===== src/rtl/fpu_issue_ctl_pkg.sv =====
// fpu_issue_ctl_pkg
// Shared definitions for the FP issue/writeback sequencer: FP opcodes,
// 16-bit float field helpers and the sequencer FSM state encoding.
// Float format: {sign[15], exp[14:7] bias 127, mant[6:0]}.
package fpu_issue_ctl_pkg;

    localparam logic [4:0] OPADDF = 5'h11;
    localparam logic [4:0] OPMULF = 5'h12;
    localparam logic [4:0] OPDIVF = 5'h13;
    localparam logic [4:0] OPITOF = 5'h14;
    localparam logic [4:0] OPFTOI = 5'h15;
    localparam logic [4:0] OPSUBF = 5'h16;

    typedef enum logic [1:0] {
        ST_IDLE = 2'd0,
        ST_ARM  = 2'd1,
        ST_WAIT = 2'd2,
        ST_WB   = 2'd3
    } state_t;

    function automatic logic fpSign(input logic [15:0] f);
        return f[15];
    endfunction

    function automatic logic [7:0] fpExp(input logic [15:0] f);
        return f[14:7];
    endfunction

    function automatic logic [6:0] fpMant(input logic [15:0] f);
        return f[6:0];
    endfunction

    // Flip only the sign bit; exponent and mantissa are untouched.
    function automatic logic [15:0] fpNegate(input logic [15:0] f);
        return {~fpSign(f), fpExp(f), fpMant(f)};
    endfunction

    function automatic logic isLegalOp(input logic [4:0] op);
        return (op >= OPADDF) && (op <= OPSUBF);
    endfunction

endpackage


===== src/rtl/fpu_issue_ctl.sv =====
// fpu_issue_ctl
// Issue/writeback sequencer in front of the fpu. Accepts one FP request at a
// time, drives the fpu, waits for done (with timeout), then emits a one-cycle
// writeback. SUBF is issued as ADDF with op2 negated. Exports a pending mask
// of destination registers with an outstanding writeback.
// Ports:
//   clk, rst_n                  clock, async active-low reset
//   req_valid/req_ready         request handshake from execute stage
//   req_op/req_rd/req_a/req_b   opcode, destination, operands
//   fpu_en/fpu_instr/fpu_op1/fpu_op2   issue to fpu
//   fpu_result/fpu_done         fpu response (done is a level, may be stale)
//   wb_valid/wb_rd/wb_data/wb_err      one-cycle writeback
//   pend_mask                   bit i set while r[i] writeback is outstanding
//   busy                        sequencer not idle
module fpu_issue_ctl
    import fpu_issue_ctl_pkg::*;
#(
    parameter int TIMEOUT = 16,
    parameter int CNT_W   = 5
) (
    input  logic        clk,
    input  logic        rst_n,
    input  logic        req_valid,
    output logic        req_ready,
    input  logic [4:0]  req_op,
    input  logic [3:0]  req_rd,
    input  logic [15:0] req_a,
    input  logic [15:0] req_b,
    output logic        fpu_en,
    output logic [4:0]  fpu_instr,
    output logic [15:0] fpu_op1,
    output logic [15:0] fpu_op2,
    input  logic [15:0] fpu_result,
    input  logic        fpu_done,
    output logic        wb_valid,
    output logic [3:0]  wb_rd,
    output logic [15:0] wb_data,
    output logic        wb_err,
    output logic [15:0] pend_mask,
    output logic        busy
);

    state_t             r_state;
    state_t             w_stateNext;
    logic [4:0]         r_op;
    logic [3:0]         r_rd;
    logic [15:0]        r_a;
    logic [15:0]        r_b;
    logic [15:0]        r_result;
    logic               r_err;
    logic               r_illegal;
    logic [CNT_W-1:0]   r_cnt;
    logic [15:0]        r_pend;
    logic               w_accept;
    logic               w_timeout;
    logic               w_issueActive;
    logic [15:0]        w_pendSet;
    logic [15:0]        w_pendClr;

    // The last WAIT cycle is the one where the counter has already counted
    // TIMEOUT-1 earlier cycles, giving exactly TIMEOUT cycles in WAIT.
    assign w_timeout = (r_cnt == CNT_W'(TIMEOUT - 1));

    // Next-state logic. ARM never looks at fpu_done, which masks a done level
    // left over from the previous op. In WAIT, done is tested before timeout
    // so a same-cycle done wins.
    always_comb begin
        w_stateNext = r_state;
        w_accept    = 1'b0;
        case (r_state)
            ST_IDLE: begin
                if (req_valid) begin
                    w_accept    = 1'b1;
                    w_stateNext = isLegalOp(req_op) ? ST_ARM : ST_WB;
                end
            end
            ST_ARM:  w_stateNext = ST_WAIT;
            ST_WAIT: begin
                if (fpu_done || w_timeout) begin
                    w_stateNext = ST_WB;
                end
            end
            ST_WB:   w_stateNext = ST_IDLE;
            default: w_stateNext = ST_IDLE;
        endcase
    end

    always_ff @(posedge clk or negedge rst_n) begin
        if (!rst_n) begin
            r_state <= ST_IDLE;
        end else begin
            r_state <= w_stateNext;
        end
    end

    // Request latch, wait counter and result capture. An illegal opcode is
    // marked as an error at accept time and never reaches the fpu.
    always_ff @(posedge clk or negedge rst_n) begin
        if (!rst_n) begin
            r_op      <= '0;
            r_rd      <= '0;
            r_a       <= '0;
            r_b       <= '0;
            r_result  <= '0;
            r_err     <= 1'b0;
            r_illegal <= 1'b0;
            r_cnt     <= '0;
        end else if (w_accept) begin
            r_op      <= req_op;
            r_rd      <= req_rd;
            r_a       <= req_a;
            r_b       <= req_b;
            r_result  <= '0;
            r_err     <= ~isLegalOp(req_op);
            r_illegal <= ~isLegalOp(req_op);
            r_cnt     <= '0;
        end else if (r_state == ST_WAIT) begin
            if (fpu_done) begin
                r_result <= fpu_result;
                r_err    <= 1'b0;
            end else if (w_timeout) begin
                r_result <= '0;
                r_err    <= 1'b1;
            end else begin
                r_cnt <= r_cnt + 1'b1;
            end
        end
    end

    // Only one op is ever outstanding, so the set (IDLE) and clear (WB) of a
    // bit can never land in the same cycle.
    assign w_pendSet = w_accept ? (16'h0001 << req_rd) : 16'h0000;
    assign w_pendClr = (r_state == ST_WB) ? (16'h0001 << r_rd) : 16'h0000;

    always_ff @(posedge clk or negedge rst_n) begin
        if (!rst_n) begin
            r_pend <= '0;
        end else begin
            r_pend <= (r_pend | w_pendSet) & ~w_pendClr;
        end
    end

    // fpu-facing values are held from ARM through WB and zero otherwise,
    // including the WB cycle of an illegal op that was never issued.
    assign w_issueActive = (r_state != ST_IDLE) && !r_illegal;

    always_comb begin
        fpu_instr = 5'h00;
        fpu_op1   = 16'h0000;
        fpu_op2   = 16'h0000;
        if (w_issueActive) begin
            fpu_op1 = r_a;
            if (r_op == OPSUBF) begin
                fpu_instr = OPADDF;
                fpu_op2   = fpNegate(r_b);
            end else begin
                fpu_instr = r_op;
                fpu_op2   = r_b;
            end
        end
    end

    // req_ready is gated by rst_n so every output reads zero while held in reset.
    assign req_ready = (r_state == ST_IDLE) && rst_n;
    assign fpu_en    = (r_state == ST_ARM) || (r_state == ST_WAIT);
    assign wb_valid  = (r_state == ST_WB);
    assign wb_rd     = wb_valid ? r_rd     : 4'h0;
    assign wb_data   = wb_valid ? r_result : 16'h0000;
    assign wb_err    = wb_valid ? r_err    : 1'b0;
    assign pend_mask = r_pend;
    assign busy      = (r_state != ST_IDLE);

endmodule


===== config.mk =====
export PLATFORM = ihp-sg13g2
export DESIGN_NAME = fpu_issue_ctl
export DESIGN_NICKNAME = d
export VERILOG_FILES = /design/src/rtl/fpu_issue_ctl_pkg.sv /design/src/rtl/fpu_issue_ctl.sv
export SDC_FILE = /design/constraint.sdc
export NUM_CORES = 1
export LEC_CHECK = 0
export BUFFER_PORTS_ARGS = -buffer_cell sg13g2_buf_2
export CAP_MARGIN = 15
export CORE_ASPECT_RATIO = 1.1
export CORE_MARGIN = 20
export CORE_UTILIZATION = 51
export CTS_CLUSTER_DIAMETER = 30
export DETAILED_ROUTE_END_ITERATION = 8
export PLACE_DENSITY = 0.89
export SETUP_SLACK_MARGIN = 0.1
export SLEW_MARGIN = 10
export SYNTH_ARGS = -nofsm -noshare
export SYNTH_HDL_FRONTEND = slang
export SYNTH_SLANG_ARGS = --single-unit

===== constraint.sdc =====
create_clock -name clk -period 1.4 [get_ports clk]
set_input_delay 0.28 -clock clk [delete_from_list [all_inputs] [get_ports clk]]
set_output_delay 0.28 -clock clk [all_outputs]
set_load 0.05 [all_outputs]

===== ihp-sg13g2_excerpts/config.mk =====
# Some lines of ihp-sg13g2/config.mk
# The design's config.mk overrides what is set with ?=.
export DONT_USE_CELLS += \
sg13g2_lgcp_1 \
sg13g2_sighold \
sg13g2_slgcp_1 \
sg13g2_dfrbp_2
export IO_PLACER_V ?= Metal2
export IO_PLACER_H ?= Metal3
export CORE_MARGIN ?= 17.5
export PLACE_DENSITY ?= 0.65
export MIN_ROUTING_LAYER    ?= Metal2
export MAX_ROUTING_LAYER    ?= Metal5

===== ihp-sg13g2_excerpts/tech.lef =====
# Some lines of ihp-sg13g2/lef/sg13g2_tech.lef
LAYER Metal1
  TYPE ROUTING ;
  DIRECTION HORIZONTAL ;
  PITCH 0.42 ;
  WIDTH 0.16 ;
END Metal1
LAYER Metal2
  TYPE ROUTING ;
  DIRECTION VERTICAL ;
  PITCH 0.48 ;
  WIDTH 0.20 ;
END Metal2
LAYER Metal3
  TYPE ROUTING ;
  DIRECTION HORIZONTAL ;
  PITCH 0.42 ;
  WIDTH 0.20 ;
END Metal3
LAYER Metal4
  TYPE ROUTING ;
  DIRECTION VERTICAL ;
  PITCH 0.48 ;
  WIDTH 0.20 ;
END Metal4
LAYER Metal5
  TYPE ROUTING ;
  DIRECTION HORIZONTAL ;
  PITCH 0.42 ;
  WIDTH 0.20 ;
END Metal5
# Some lines of ihp-sg13g2/lef/sg13g2_stdcell.lef
SITE CoreSite
  CLASS CORE ;
  SIZE 0.48 BY 3.78 ;
END CoreSite

===== ihp-sg13g2_excerpts/setRC.tcl =====
# Some lines of ihp-sg13g2/setRC.tcl
# Resistance in kohm and capacitance in pF, per um of wire. Final timing uses extracted values instead.
set_layer_rc -layer Metal2 -resistance 2.53519E-03 -capacitance 1.69121E-04
set_layer_rc -layer Metal3 -resistance 1.54329E-03 -capacitance 1.82832E-04
set_layer_rc -layer Metal4 -resistance 6.31424E-04 -capacitance 1.66454E-04
set_layer_rc -layer Metal5 -resistance 6.84051E-04 -capacitance 8.57431E-05
set_wire_rc -signal -resistance 2.07259E-03 -capacitance 1.73072E-04
set_wire_rc -clock -resistance 2.48603E-03 -capacitance 1.44812E-04

===== ihp-sg13g2_excerpts/cells.lib =====
/* An excerpt, not the whole library; the values are those that the flow read. It holds, for a
   selection of cell families, the type with the most total area after synthesis (run 1). Some cells
   of the worst setup path after synthesis (run 1) are included. Some of that path's arcs have their
   delay table, with only the index points near the path's slews and loads. Everything else is left
   out. */
/* ihp-sg13g2/lib/sg13g2_stdcell_typ_1p20V_25C.lib */
library (sg13g2_stdcell_typ_1p20V_25C) {
  delay_model : table_lookup;
  capacitive_load_unit (1,pf);
  leakage_power_unit : "1pW";
  time_unit : "1ns";
  voltage_unit : "1V";
  nom_temperature : 25;
  nom_voltage : 1.2;
  operating_conditions (sg13g2_stdcell_typ_1p20V_25C) {
    process : 1;
    temperature : 25;
    voltage : 1.2;
  }
  lu_table_template (TIMING_DELAY_7x7ds1) {
    variable_1 : input_net_transition;
    variable_2 : total_output_net_capacitance;
  }
  cell (sg13g2_a21oi_1) {
    area : 9.072;
    cell_leakage_power : 114.477;
    pin (Y) {
      direction : "output";
      function : "!((A1*A2)+B1)";
    }
    pin (A1) {
      direction : "input";
      capacitance : 0.00301392;
    }
    pin (A2) {
      direction : "input";
      capacitance : 0.00304949;
    }
    pin (B1) {
      direction : "input";
      capacitance : 0.00287829;
    }
  }
  cell (sg13g2_and2_1) {
    area : 9.072;
    cell_leakage_power : 137.61;
    pin (X) {
      direction : "output";
      function : "(A*B)";
      timing () {
        related_pin : "A";
        timing_sense : positive_unate;
        timing_type : combinational;
        cell_rise (TIMING_DELAY_7x7ds1) {
          index_1 ("0.0186, 0.0966, 0.174");
          index_2 ("0.001, 0.0234");
          values ( \
            "0.0662975, 0.135082", \
            "0.0984872, 0.168245", \
            "0.119611, 0.190195" \
          );
        }
      }
      timing () {
        related_pin : "B";
        timing_sense : positive_unate;
        timing_type : combinational;
        cell_rise (TIMING_DELAY_7x7ds1) {
          index_1 ("0.174, 0.3294");
          index_2 ("0.039, 0.0648, 0.108");
          values ( \
            "0.237393, 0.309169, 0.428788", \
            "0.270243, 0.341977, 0.461873" \
          );
        }
      }
    }
    pin (A) {
      direction : "input";
      capacitance : 0.00254256;
    }
    pin (B) {
      direction : "input";
      capacitance : 0.00253612;
    }
  }
  cell (sg13g2_buf_1) {
    area : 7.2576;
    pin (X) {
      direction : "output";
      function : "A";
      timing () {
        related_pin : "A";
        timing_sense : positive_unate;
        timing_type : combinational;
        cell_rise (TIMING_DELAY_7x7ds1) {
          index_1 ("0.0186, 0.0966");
          index_2 ("0.001, 0.0234, 0.039, 0.0648, 0.108, 0.18");
          values ( \
            "0.0497009, 0.115315, 0.158891, 0.230819, 0.350969, 0.551218", \
            "0.0829743, 0.149228, 0.192875, 0.26469, 0.385024, 0.585176" \
          );
        }
      }
    }
    pin (A) {
      direction : "input";
      capacitance : 0.00226339;
    }
  }
  cell (sg13g2_dfrbpq_1) {
    area : 48.9888;
    cell_leakage_power : 510.516;
    pin (Q) {
      direction : "output";
      function : "IQ";
      timing () {
        related_pin : "CLK";
        timing_sense : non_unate;
        timing_type : rising_edge;
        cell_rise (TIMING_DELAY_7x7ds1) {
          index_1 ("0.0186, 0.0966");
          index_2 ("0.001, 0.0234");
          values ( \
            "0.156312, 0.221556", \
            "0.193883, 0.259702" \
          );
        }
      }
    }
    pin (CLK) {
      direction : "input";
      capacitance : 0.00276968;
    }
    pin (D) {
      direction : "input";
      capacitance : 0.00141962;
    }
    pin (RESET_B) {
      direction : "input";
      capacitance : 0.00508666;
    }
    ff (IQ,IQN) {
      clear : "RESET_B'";
      clocked_on : "CLK";
      next_state : "D";
    }
  }
  cell (sg13g2_mux2_1) {
    area : 18.144;
    cell_leakage_power : 246.339;
    pin (X) {
      direction : "output";
      function : "(!S*A0)+(S*A1)";
    }
    pin (A0) {
      direction : "input";
      capacitance : 0.00278055;
    }
    pin (A1) {
      direction : "input";
      capacitance : 0.00288461;
    }
    pin (S) {
      direction : "input";
      capacitance : 0.00505031;
    }
  }
}

# == After elaboration in Yosys (flattened, before gate mapping) ==
# Index checks and enable logic that the tools add are counted.
# totals
reg_bits,82
word_cells,70
# classes
n_addsub,1
magnitude_cmp,2
n_eq_ne,9
shift,2
mux,28
bitwise,5
reduce_logical,13
# op_table
operator,n
two-way mux 16 bit,10
left shift 1 x 4 -> 16 bit (first input constant),2
two-way mux 5 bit,6
AND 16 bit,1
NOT 16 bit,1
OR 16 bit,1
one-hot mux 2 bit (4 select lines),1
two-way mux 1 bit,7
two-way mux 2 bit,3
inequality test 2 bit (second input constant),3
adder 5 x 1 -> 5 bit (second input constant),1
equality test 5 x 4 -> 1 bit (second input constant),1
equality test 5 bit (second input constant),1
greater-or-equal comparator 5 bit (second input constant),1
less-or-equal comparator 5 bit (second input constant),1
equality test 2 bit (second input constant),2
two-way mux 4 bit,1
AND reduction 2 bit,2
nonzero test 2 bit,2
logical AND 1 bit,3
AND reduction 3 bit,1
nonzero test 3 bit,1
equality test 2 x 1 -> 1 bit (second input constant),1
logical NOT 2 bit,1
other kinds (4),6

# == Longest topological paths before layout ==
# Gate-level depths: netlist (run 1).
# logic_depth
depth_word,5
depth_mapped,7
mapped_depth_nobuf,5

# == Worst setup path before layout (run 1) ==
# No wires, ideal clock.
# synth_timing
kind,register to output
startpoint,reg r_state[0]
endpoint,out wb_data[10]
arrival_time_ns,0.998
required_ns,1.120
path_slack_ns,0.122
stages_incl_launch_ff,5
n_path_buf,2
path_cell_list,dfrbpq_1 -> and2_1 -> buf_1 -> buf_1 -> and2_1
# synth_between
elab_chain_len,2
# synth_lines
item,line_no,source
"start, declared",fpu_issue_ctl.sv:43,state_t r_state;
"start signal, assigned",fpu_issue_ctl.sv:92,r_state <= w_stateNext;
equality test 2 bit,fpu_issue_ctl.sv:166,assign wb_valid = (r_state == ST_WB);
net wb_valid,fpu_issue_ctl.sv:35,"output logic wb_valid,"
two-way mux 16 bit,fpu_issue_ctl.sv:168,assign wb_data = wb_valid ? r_result : 16'h0000;
"end, declared",fpu_issue_ctl.sv:37,"output logic [15:0] wb_data,"
# The timed path passes the listed nets, and every way through them passes these cells.

# == Worst setup path after layout (run 1) ==
# layout_timing
startpoint,reg r_state[1]
endpoint,out fpu_instr[1]
# layout_between
elab_chain_len,3
# layout_lines
item,line_no,source
nonzero test 2 bit,fpu_issue_ctl.sv:145,assign w_issueActive = (r_state != ST_IDLE) && !r_illegal;
logical AND 1 bit,fpu_issue_ctl.sv:145,
two-way mux 5 bit,fpu_issue_ctl.sv:151,if (w_issueActive) begin
"end, declared",fpu_issue_ctl.sv:30,"output logic [4:0] fpu_instr,"
# Every way passes these cells.

# == The excerpt's cells in the synthesized netlist (run 1) ==
# synth_cells_by_type
cell,n,area_um2
dfrbpq_1,82,4017.1
mux2_1,41,743.9
and2_1,80,725.8
a21oi_1,26,235.9
buf_1,9,65.3
other types (22),104,1114.0
total,342,6902.0

# == Slew, load and delay along the worst setup path after synthesis (run 1) ==
# No wires, ideal clock.
# synth_path_start
kind,register to output
launch_clock_arrival_ns,0.0000
# synth_arcs
cell,pins,edge_in_out,input_transition_ns,fanout,output_load_pF,cell_delay_ns,t_out_ns
dfrbpq_1,CLK to Q,rise to rise,0.0000,5,0.0230,0.2112,0.2112
and2_1,A to X,rise to rise,0.1014,1,0.0023,0.1038,0.3150
buf_1,A to X,rise to rise,0.0265,7,0.0185,0.1043,0.4193
buf_1,A to X,rise to rise,0.0843,10,0.0733,0.2830,0.7024
and2_1,B to X,rise to rise,0.3051,1,0.0500,0.2957,0.9980
# synth_path_end
arrival_time_ns,0.9980
required_ns,1.1200
path_slack_ns,0.1220

==> results of run 1 <==
-- what timing repair did --
item / CTS / global route
setup buffers: 13 / 11
pin swaps: 17 / 6
hold endpoints to repair: 0 / 0
setup endpoints to repair: 61 / 112
hold buffers: 0 / 0
gates resized for setup: 127 / 58
-- layer usage --
layer,global-route usage [%],up-vias
Metal4,0.0557,0
Metal3,15.5,123
Metal1,-,1640
Metal2,24.0,1655
Metal5,0,-
-- metrics by stage --
step                setup WS (ns)  util, %  hold WS (ns)  cell area [µm²]  power, mW
floorplan                   0.122        -         0.269             6900       7.54
global placement            0.158     64.2         0.274             8310       8.52
detailed placement          0.113     64.2         0.276             8310       8.65
CTS                       -0.0164     75.8         0.126             9810       11.1
global route              -0.0829     79.0         0.114            10200       12.2
finish                    -0.0252     79.0         0.134            10200       11.7
-- registers in the layout (all words and copies together) (netlist names) --
signal and count:
r_a 16, r_cnt 5, r_err 1, r_op 5
pend_mask 16, r_illegal 1, r_state 2, r_rd 4
r_b 16, r_result 16
-- Yosys cell counts, drive strengths merged --
cell type / count / area [µm²]
inv: 8 / 49.0
a21oi: 26 / 236
and2: 80 / 726
nor3: 4 / 36.3
mux2: 41 / 744
nor4: 2 / 43.5
dfrbpq: 82 / 4020
a21o: 16 / 203
nand4: 1 / 10.9
buf: 16 / 221
nor2b: 8 / 76.2
and3: 1 / 12.7
nand2: 4 / 29.0
nand3: 4 / 36.3
nand3b: 1 / 12.7
xor2: 2 / 29.0
nand2b: 5 / 45.4
or2: 2 / 18.1
and4: 5 / 72.6
nor2: 26 / 200
a221oi: 2 / 29.0
o21ai: 6 / 54.4
-- kinds of logic (layout without fill, tap and decap cells) --
group,Yosys count,count (layout)
xor+xnor,2,2
compound gates,50,50
mux,41,41
simple gates,143,143
buf+inv,24,242
flops,82,82
-- power breakdown --
| part | internal, mW | total (mW) | switching (mW) |
|---|---|---|---|
| registers | 4.66 | 5.14 | 0.483 |
| clock network | 0.892 | 1.55 | 0.654 |
| logic | 2.54 | 5.04 | 2.50 |
-- final timing paths --
kind,start,endpoint,slack [ns],cells past startpoint
worst max-delay path,r_state[1],fpu_instr[1],-0.03,6
worst min-delay path,req_b[15],r_b[15],0.13,2
worst max register to register,r_state[1],r_cnt[2],0.11,9
worst min register to register,pend_mask[15],pend_mask[15],0.28,2
max in group asynchronous,rst_n,r_a[14],0.67,4
min in group asynchronous,rst_n,r_state[1],0.19,1
-- cell usage in the layout (no fill, tap or decap) --
master     n
buf_8     91
buf_2     90
dfrbpq_1  79
and2_1    59
mux2_1    41
buf_1     32
a21oi_1   26
nor2_1    23
and2_2    21
inv_1     21
a21o_1    16
nor2b_1    6
o21ai_1    6
nand2b_1   5
nand3_1    4
and4_1     4
nand2_1    4
nor3_1     4
buf_16     4
nor2_2     3
buf_4      3
dfrbpq_2   3
xor2_1     2
nor4_2     2
nor2b_2    2
a221oi_1   2
or2_1      2
inv_4      1
nand3b_1   1
nand4_1    1
and4_2     1
and3_1     1
-- area by class of cell --
cell class	instances	area [µm²]
flip-flops and latches	82	4020
multi-input cells	236	2660
inverters	8	49.0
clock buffers	17	392
fillers	430	2710
repair buffers	203	3030
clock inverters	14	76.2
==> run summary, run 1 <==
Metal3 WL -> 8360 µm
Final #Nets -> 609
Power Density -> 1150 nW/µm²
Mux contribution to synthesized area -> 10.8%
Critical Path End Type -> primary output
Yosys reg bits -> 82
Class of the most critical hold timing path -> in2reg
Die X -> 151 µm
Post-synthesis net count -> 403
Slew headroom -> 89.7%
Cts bufs inserted -> 17
Via density -> 6.10
Via Count -> 3418
Share of cells above drive strength 1 -> 39.5%
Cells after synthesis -> 342
CP required -> 1.12 ns
Final hold vios -> 0
Final worst setup slack -> -0.0252 ns
Worst Max-Slew Pin Slew -> 0.258 ns
Unrepaired setup endpoints after global routing -> true
Cell family with most CP delay -> simple AND/OR/NAND/NOR gates
ANT nets after route -> 0
CP max-delay cell -> dfrbpq_2
TAP cells -> 0
Core box area -> 12900 µm²
Critical path buffers and inverters -> 2
Static Leak -> 300 nW
CTS tree -> built
Die Ht -> 162 µm
Max stage delay on crit path -> 0.20 ns
Data arrival, critical path -> 1.15 ns
# port buffers -> 138
GRT Overall Usage -> 9.68%
Fin crit share -> 102%
Clock skew -> 0.00419 ns
Tmin final -> 1.43 ns
Vias in the first global route -> 3416
Simple-Gate Fraction of Synth Area -> 19.1%
WL Metal4 -> 626 µm
Placed instance count -> 505
Synth warn -> 1
Final cell count without fillers -> 560
Register area share after synthesis -> 58.2%
Post-DP HPWL -> 12300 µm
Metal2 Routed Length -> 9750 µm
Syn Area/Cell -> 20.2 µm²
Synth unique cells -> 27
CP Max Fanout -> 3
Initial Util -> 53.4%
Fin Setup TNS -> -0.270 ns
H-tree levels -> 4
First-pass DRT Iterations -> 4
Clock Sinks -> 82
Clock buffer depth -> 2
Crit-path cells -> nor2_2 -> nor2_2 -> buf_2 -> nor2b_2 -> and2_1 -> buf_8
Gr ovfl total -> 0
Diodes inserted -> 0
WS Path Type -> reg2out
Post-Route WL -> 18700 µm
WL/cell -> 33.5 µm
Rows -> 31
Fmax -> 702 MHz
Violated checks -> max-fanout violations, negative setup slack
Root buf cell -> buf_4
Mapped Area -> 6900 µm²
Largest net degree at the start of global routing -> 17
Final GP Congestion -> 0.584
Die footprint -> 24500 µm²
First-pass GRT wire length -> 25800 µm
Most frequent CP cell -> nor2_2
Reg clk slew, reported paths -> 0.04 ns
Post-synthesis xor/xnor area fraction -> 0.421%
1st-iter DRT viols -> 182
# Max-Cap Violations -> 0
Largest family of logic cells by synthesized area -> simple AND/OR/NAND/NOR gates
Slew Limit Fails -> 0
Max-fanout violation count -> 1
Clock latency on the worst-skew pair -> 0.34 ns
Highest metal used -> Metal4
I/O pin count -> 139
Area grow syn2layout -> 48.2%
Initial antenna violation count -> 0
Critical path launch point type -> register
DRC viols -> 0
Final setup viols -> 30
Compound-gate portion of the synthesized area -> 7.57%
VDD IR max -> 16.9 mV
Status -> finished, violations left
Power figures use the tool's default switching activity.
==> run 2, diff against run 1 <==
Settings changed: CORE_UTILIZATION 51 to 45, CTS_CLUSTER_DIAMETER 30 to 150, PLACE_DENSITY 0.89 to 0.81.
==> run 2 against run 1 <==
The flow still finishes with violations (max-fanout violations, negative setup slack). Sequential power is 0.8% lower. Non-clock buffer count shrank 8. Utilization is 10 points lower. Via count decreased by 4.3%. Wire length shrank 4.9%. Clock skew increased by 0.0011 ns. Critical path depth is 1 lower. Setup slack lost 0.071 ns. Sequential cell count stayed put. Combinational power fell by 2%. Clock power about the same. Highest routed layer unchanged.
==> run summary, run 2 (synthesis results as in run 1) <==
Via Count -> 3271
First-pass DRT Iterations -> 4
Post-Route WL -> 17800 µm
# port buffers -> 138
1st-iter DRT viols -> 188
Share of cells above drive strength 1 -> 38.0%
FF+latch area -> 4030 µm²
Fin crit share -> 107%
Critical path buffers and inverters -> 1
Slew headroom -> 87.3%
Reg clk slew, reported paths -> 0.04 ns
Psw -> 3.53 mW
Clock skew -> 0.00531 ns
Initial Util -> 47.1%
Root buf cell -> buf_4
Final #Nets -> 601
Critical path launch point type -> register
Unrepaired setup endpoints after global routing -> true
Die Ht -> 170 µm
WS Path Type -> reg2out
Static Leak -> 407 nW
Rows -> 33
Via density -> 5.93
Cell family with most CP delay -> simple AND/OR/NAND/NOR gates
I/O pin count -> 139
Placed Area -> 8220 µm²
Commonest cells after routing, fill and taps aside -> buf_8 (87), buf_2 (84), dfrbpq_1 (77)
Worst Setup SP -> r_op[0]
GRT Overall Usage -> 8.45%
Cts bufs inserted -> 17
CTS tree -> built
Data arrival, critical path -> 1.22 ns
Core box area -> 14700 µm²
Final Hold Slack -> 0.133 ns
Max stage delay on crit path -> 0.20 ns
Clock power frac -> 13.3%
Crit-path cells -> nor2_2 -> and4_2 -> xor2_1 -> and2_1 -> buf_8
CP endpoint -> fpu_op2[15]
Switching fraction of total power -> 30.5%
CP max-delay cell -> and4_2
Power Density -> 1140 nW/µm²
Logic pwr share -> 42.6%
Largest net degree at the start of global routing -> 17
Final worst setup slack -> -0.0962 ns
Cts hold-fix bufs -> 0
Fmax -> 668 MHz
Final hold vios -> 0
Multi-input gate area -> 2650 µm²
CP required -> 1.12 ns
Fin area -> 10100 µm²
Die footprint -> 26900 µm²
Area grow syn2layout -> 46.7%
Worst Max-Slew Pin Slew -> 0.320 ns
VDD IR max -> 11.9 mV
R2R depth -> 8
Clock latency on the worst-skew pair -> 0.34 ns
# Max-Cap Violations -> 0
H-tree levels -> 4
Status -> finished, violations left
Critical path depth -> 5
Post-DP HPWL -> 12300 µm
Initial antenna violation count -> 0
Die X -> 158 µm
ANT nets after route -> 0
RR Startpoint -> r_state[0]
Worst Hold Depth -> 2
Vias in the first global route -> 3373
DRC viols -> 0
Seq pwr share -> 44.2%
Final GP Congestion -> 0.576
TAP cells -> 0
Gr ovfl total -> 0
Class of the most critical hold timing path -> in2reg
Worst reg2reg endpoint -> r_b[7]
Tmin final -> 1.50 ns
Clock buffer depth -> 2
First-pass GRT wire length -> 24800 µm
Clock Sinks -> 82
Commonest non-fill, non-tap cell in the layout -> buf_8
CP Max Fanout -> 3
Violated checks -> max-fanout violations, negative setup slack
Int Pwr -> 8.02 mW
Critical Path End Type -> primary output
Total power -> 11.6 mW
# fillers -> 602
Max-fanout violation count -> 1
Final setup viols -> 8
WL/cell -> 32.3 µm
Setup slack, reg-to-reg -> 0.16 ns
Diodes inserted -> 0
Slew Limit Fails -> 0
Fin Setup TNS -> -0.193 ns
run 2: cell types whose count changed in the layout (fill, tap and decap cells not counted), sizes merged:
cell  delta
buf      -8
run 2: how the worst min path moves through the flow:
stage / slack (ns) / start / endpoint
finish: 0.13 / req_a[13] / r_a[13]
global route: 0.11 / req_a[12] / r_a[12]
CTS: 0.12 / req_b[9] / r_b[9]
detailed placement: 0.27 / pend_mask[10] / pend_mask[10]
global placement: 0.27 / pend_mask[15] / pend_mask[15]
floorplan: 0.27 / r_cnt[4] / r_cnt[4]
run 2: routing by layer:
metal | vias up | share of wire [%] | GRT usage, % | wire (µm)
Metal1 | 1624 | - | - | -
Metal2 | 1559 | 51 | 20.3 | 9110
Metal3 | 88 | 46 | 14.0 | 8230
Metal4 | 0 | 2.7 | 0.101 | 488
Metal5 | - | 0 | 0 | 0
run 2: stage by stage:
step                utilization, %  worst slack, ns  cells
floorplan                        -            0.122    342
global placement              56.1            0.151    502
detailed placement            56.1            0.120    502
CTS                           66.1           0.0239    548
global route                  69.0           -0.146    552
finish                        69.0          -0.0962    552
run 2: final cells by class:
class | count | area share (%)
flip-flops and latches | 82 | 39.8
repair buffers | 195 | 28.9
multi-input cells | 236 | 26.2
clock buffers | 17 | 3.87
clock inverters | 14 | 0.753
inverters | 8 | 0.502
run 2: timing repair:
action,CTS,global route
cloned,0,0
resized for setup,134,53
setup buffers,15,4
pin swaps,22,5
setup endpoints to repair,59,89
run 2: power by group through the flow:
| stage | Combinational [mW] | Clock (mW) | Sequential (mW) |
|---|---|---|---|
| floorplan | 2.28 | 0 | 5.26 |
| global placement | 3.37 | 0 | 5.07 |
| detailed placement | 3.44 | 0 | 5.10 |
| CTS | 4.33 | 1.54 | 5.07 |
| global route | 5.16 | 1.64 | 5.18 |
| finish | 4.92 | 1.53 | 5.10 |
==> run 3, diff against run 2 <==
Settings changed: CORE_ASPECT_RATIO 1.1 to not set.
==> run 3 against run 2 <==
The flow still finishes with violations (max-fanout violations, negative setup slack). Largest cell class unchanged. Setup slack gained 0.070 ns. Critical path type unchanged. Critical endpoint is now fpu_op2[2]. Clock skew decreased by 0.0028 ns. Die area about the same. Count of clock-buffer cells in the layout stayed put. Sequential share of layout area hardly changed. Largest power group unchanged.
==> run summary, run 3 (synthesis results as in run 1) <==
Status -> finished, violations left
Violated checks -> max-fanout violations, negative setup slack
Class of the most critical hold timing path -> in2reg
Unrepaired setup endpoints after global routing -> true
Final #Nets -> 609
Initial Util -> 46.3%
Final GP Congestion -> 0.589
Final Core Density -> 67.9%
Cts hold-fix bufs -> 0
CP required -> 1.12 ns
Metal3 WL -> 8110 µm
WL/cell -> 30.0 µm
Worst Max-Slew Pin Slew -> 0.402 ns
CTS tree -> built
Final worst setup slack -> -0.0258 ns
Max-fanout violation count -> 1
Largest net degree at the start of global routing -> 17
Die Ht -> 164 µm
Core box area -> 14900 µm²
Area grow syn2layout -> 46.7%
GRT Overall Usage -> 8.08%
Clock Sinks -> 82
Die footprint -> 26800 µm²
Die X -> 164 µm
Fmax -> 701 MHz
I/O pin count -> 139
Final cell count without fillers -> 560
Clock buffer depth -> 2
Diodes inserted -> 0
Rows -> 32
# fillers -> 650
Slew Limit Fails -> 0
# Max-Cap Violations -> 0
Slew headroom -> 84.0%
DRC viols -> 0
H-tree levels -> 4
Initial antenna violation count -> 0
Cts bufs inserted -> 17
Critical path launch point type -> register
WL Metal4 -> 158 µm
Highest metal used -> Metal4
Via Count -> 3197
Setup slack, reg-to-reg -> 0.12 ns
Placed instance count -> 507
Setup WS pre-CTS -> 0.0713 ns
Commonest non-fill, non-tap cell in the layout -> buf_2
1st-iter DRT viols -> 129
Root buf cell -> buf_4
Static Leak -> 414 nW
Metal2 Routed Length -> 8520 µm
Commonest cells after routing, fill and taps aside -> buf_2 (89), buf_8 (87), dfrbpq_1 (77)
First-pass DRT Iterations -> 4
Power Density -> 1130 nW/µm²
TAP cells -> 0
Reg clk slew, reported paths -> 0.04 ns
# port buffers -> 138
Post-DP HPWL -> 11900 µm
ANT nets after route -> 0
Clock latency on the worst-skew pair -> 0.33 ns
First-pass GRT wire length -> 24000 µm
Tmin final -> 1.43 ns
Vias in the first global route -> 3411
Share of cells above drive strength 1 -> 38.9%
Critical Path End Type -> primary output
Fin crit share -> 102%
Final hold vios -> 0
VDD IR max -> 18.1 mV
Data arrival, critical path -> 1.15 ns
CP Max Fanout -> 5
Final setup viols -> 14
WS Path Type -> reg2out
Post-Route WL -> 16800 µm
Via density -> 5.71
Gr ovfl total -> 0
Clock skew -> 0.00253 ns
run 3: critical path, cell delays in order (launching register included):
cell	delay [ns]
dfrbpq_2	0.20
nor2_2	0.05
nor2_2	0.13
buf_8	0.13
buf_2	0.08
and2_1	0.11
buf_8	0.10
run 3: cell type report:
type | instances | area (µm²) | share of cell area (%)
clock buffer | 17 | 392 | 3.87
inverter | 8 | 49.0 | 0.484
sequential | 82 | 4030 | 39.8
clock inverter | 14 | 76.2 | 0.752
multi-input combinational | 236 | 2660 | 26.3
timing repair buffer | 203 | 2920 | 28.9
run 3: per-stage QoR:
step | setup TNS, ns | hold WS [ns] | total power [mW] | cell area, µm²
floorplan | 0 | 0.269 | 7.54 | 6900
global placement | 0 | 0.273 | 8.49 | 8280
CTS | -0.316 | 0.126 | 11.0 | 9800
finish | -0.116 | 0.136 | 11.5 | 10100
global route | -2.76 | 0.116 | 11.9 | 10100
detailed placement | 0 | 0.275 | 8.56 | 8280
run 3: final timing paths:
| check | start | endpoint | cells after the start |
|---|---|---|---|
| setup / recovery | r_state[0] | fpu_op2[2] | 6 |
| hold / removal | req_b[15] | r_b[15] | 2 |
| setup reg to reg | r_state[0] | r_result[8] | 7 |
| hold reg to reg | pend_mask[6] | pend_mask[6] | 2 |
| max in group asynchronous | rst_n | pend_mask[7] | 3 |
| min in group asynchronous | rst_n | r_op[3] | 2 |
run 3: timing repair:
action,CTS,global route
endpoints found under the setup margin,59,61
setup buffers,13,9
pin swaps,24,7
resized for setup,144,41
hold endpoints to repair,0,0
run 3: layer usage:
metal / vias to the layer above / track usage (%)
Metal1: 1640 / -
Metal2: 1507 / 18.5
Metal3: 50 / 14.2
Metal4: 0 / 0
Metal5: - / 0
run 3: where the power goes:
group | switching (mW) | total (mW) | internal [mW]
Clock | 0.628 | 1.52 | 0.891
Sequential | 0.421 | 5.09 | 4.67
Combinational | 2.41 | 4.85 | 2.44
Total | 3.46 | 11.5 | 8.00
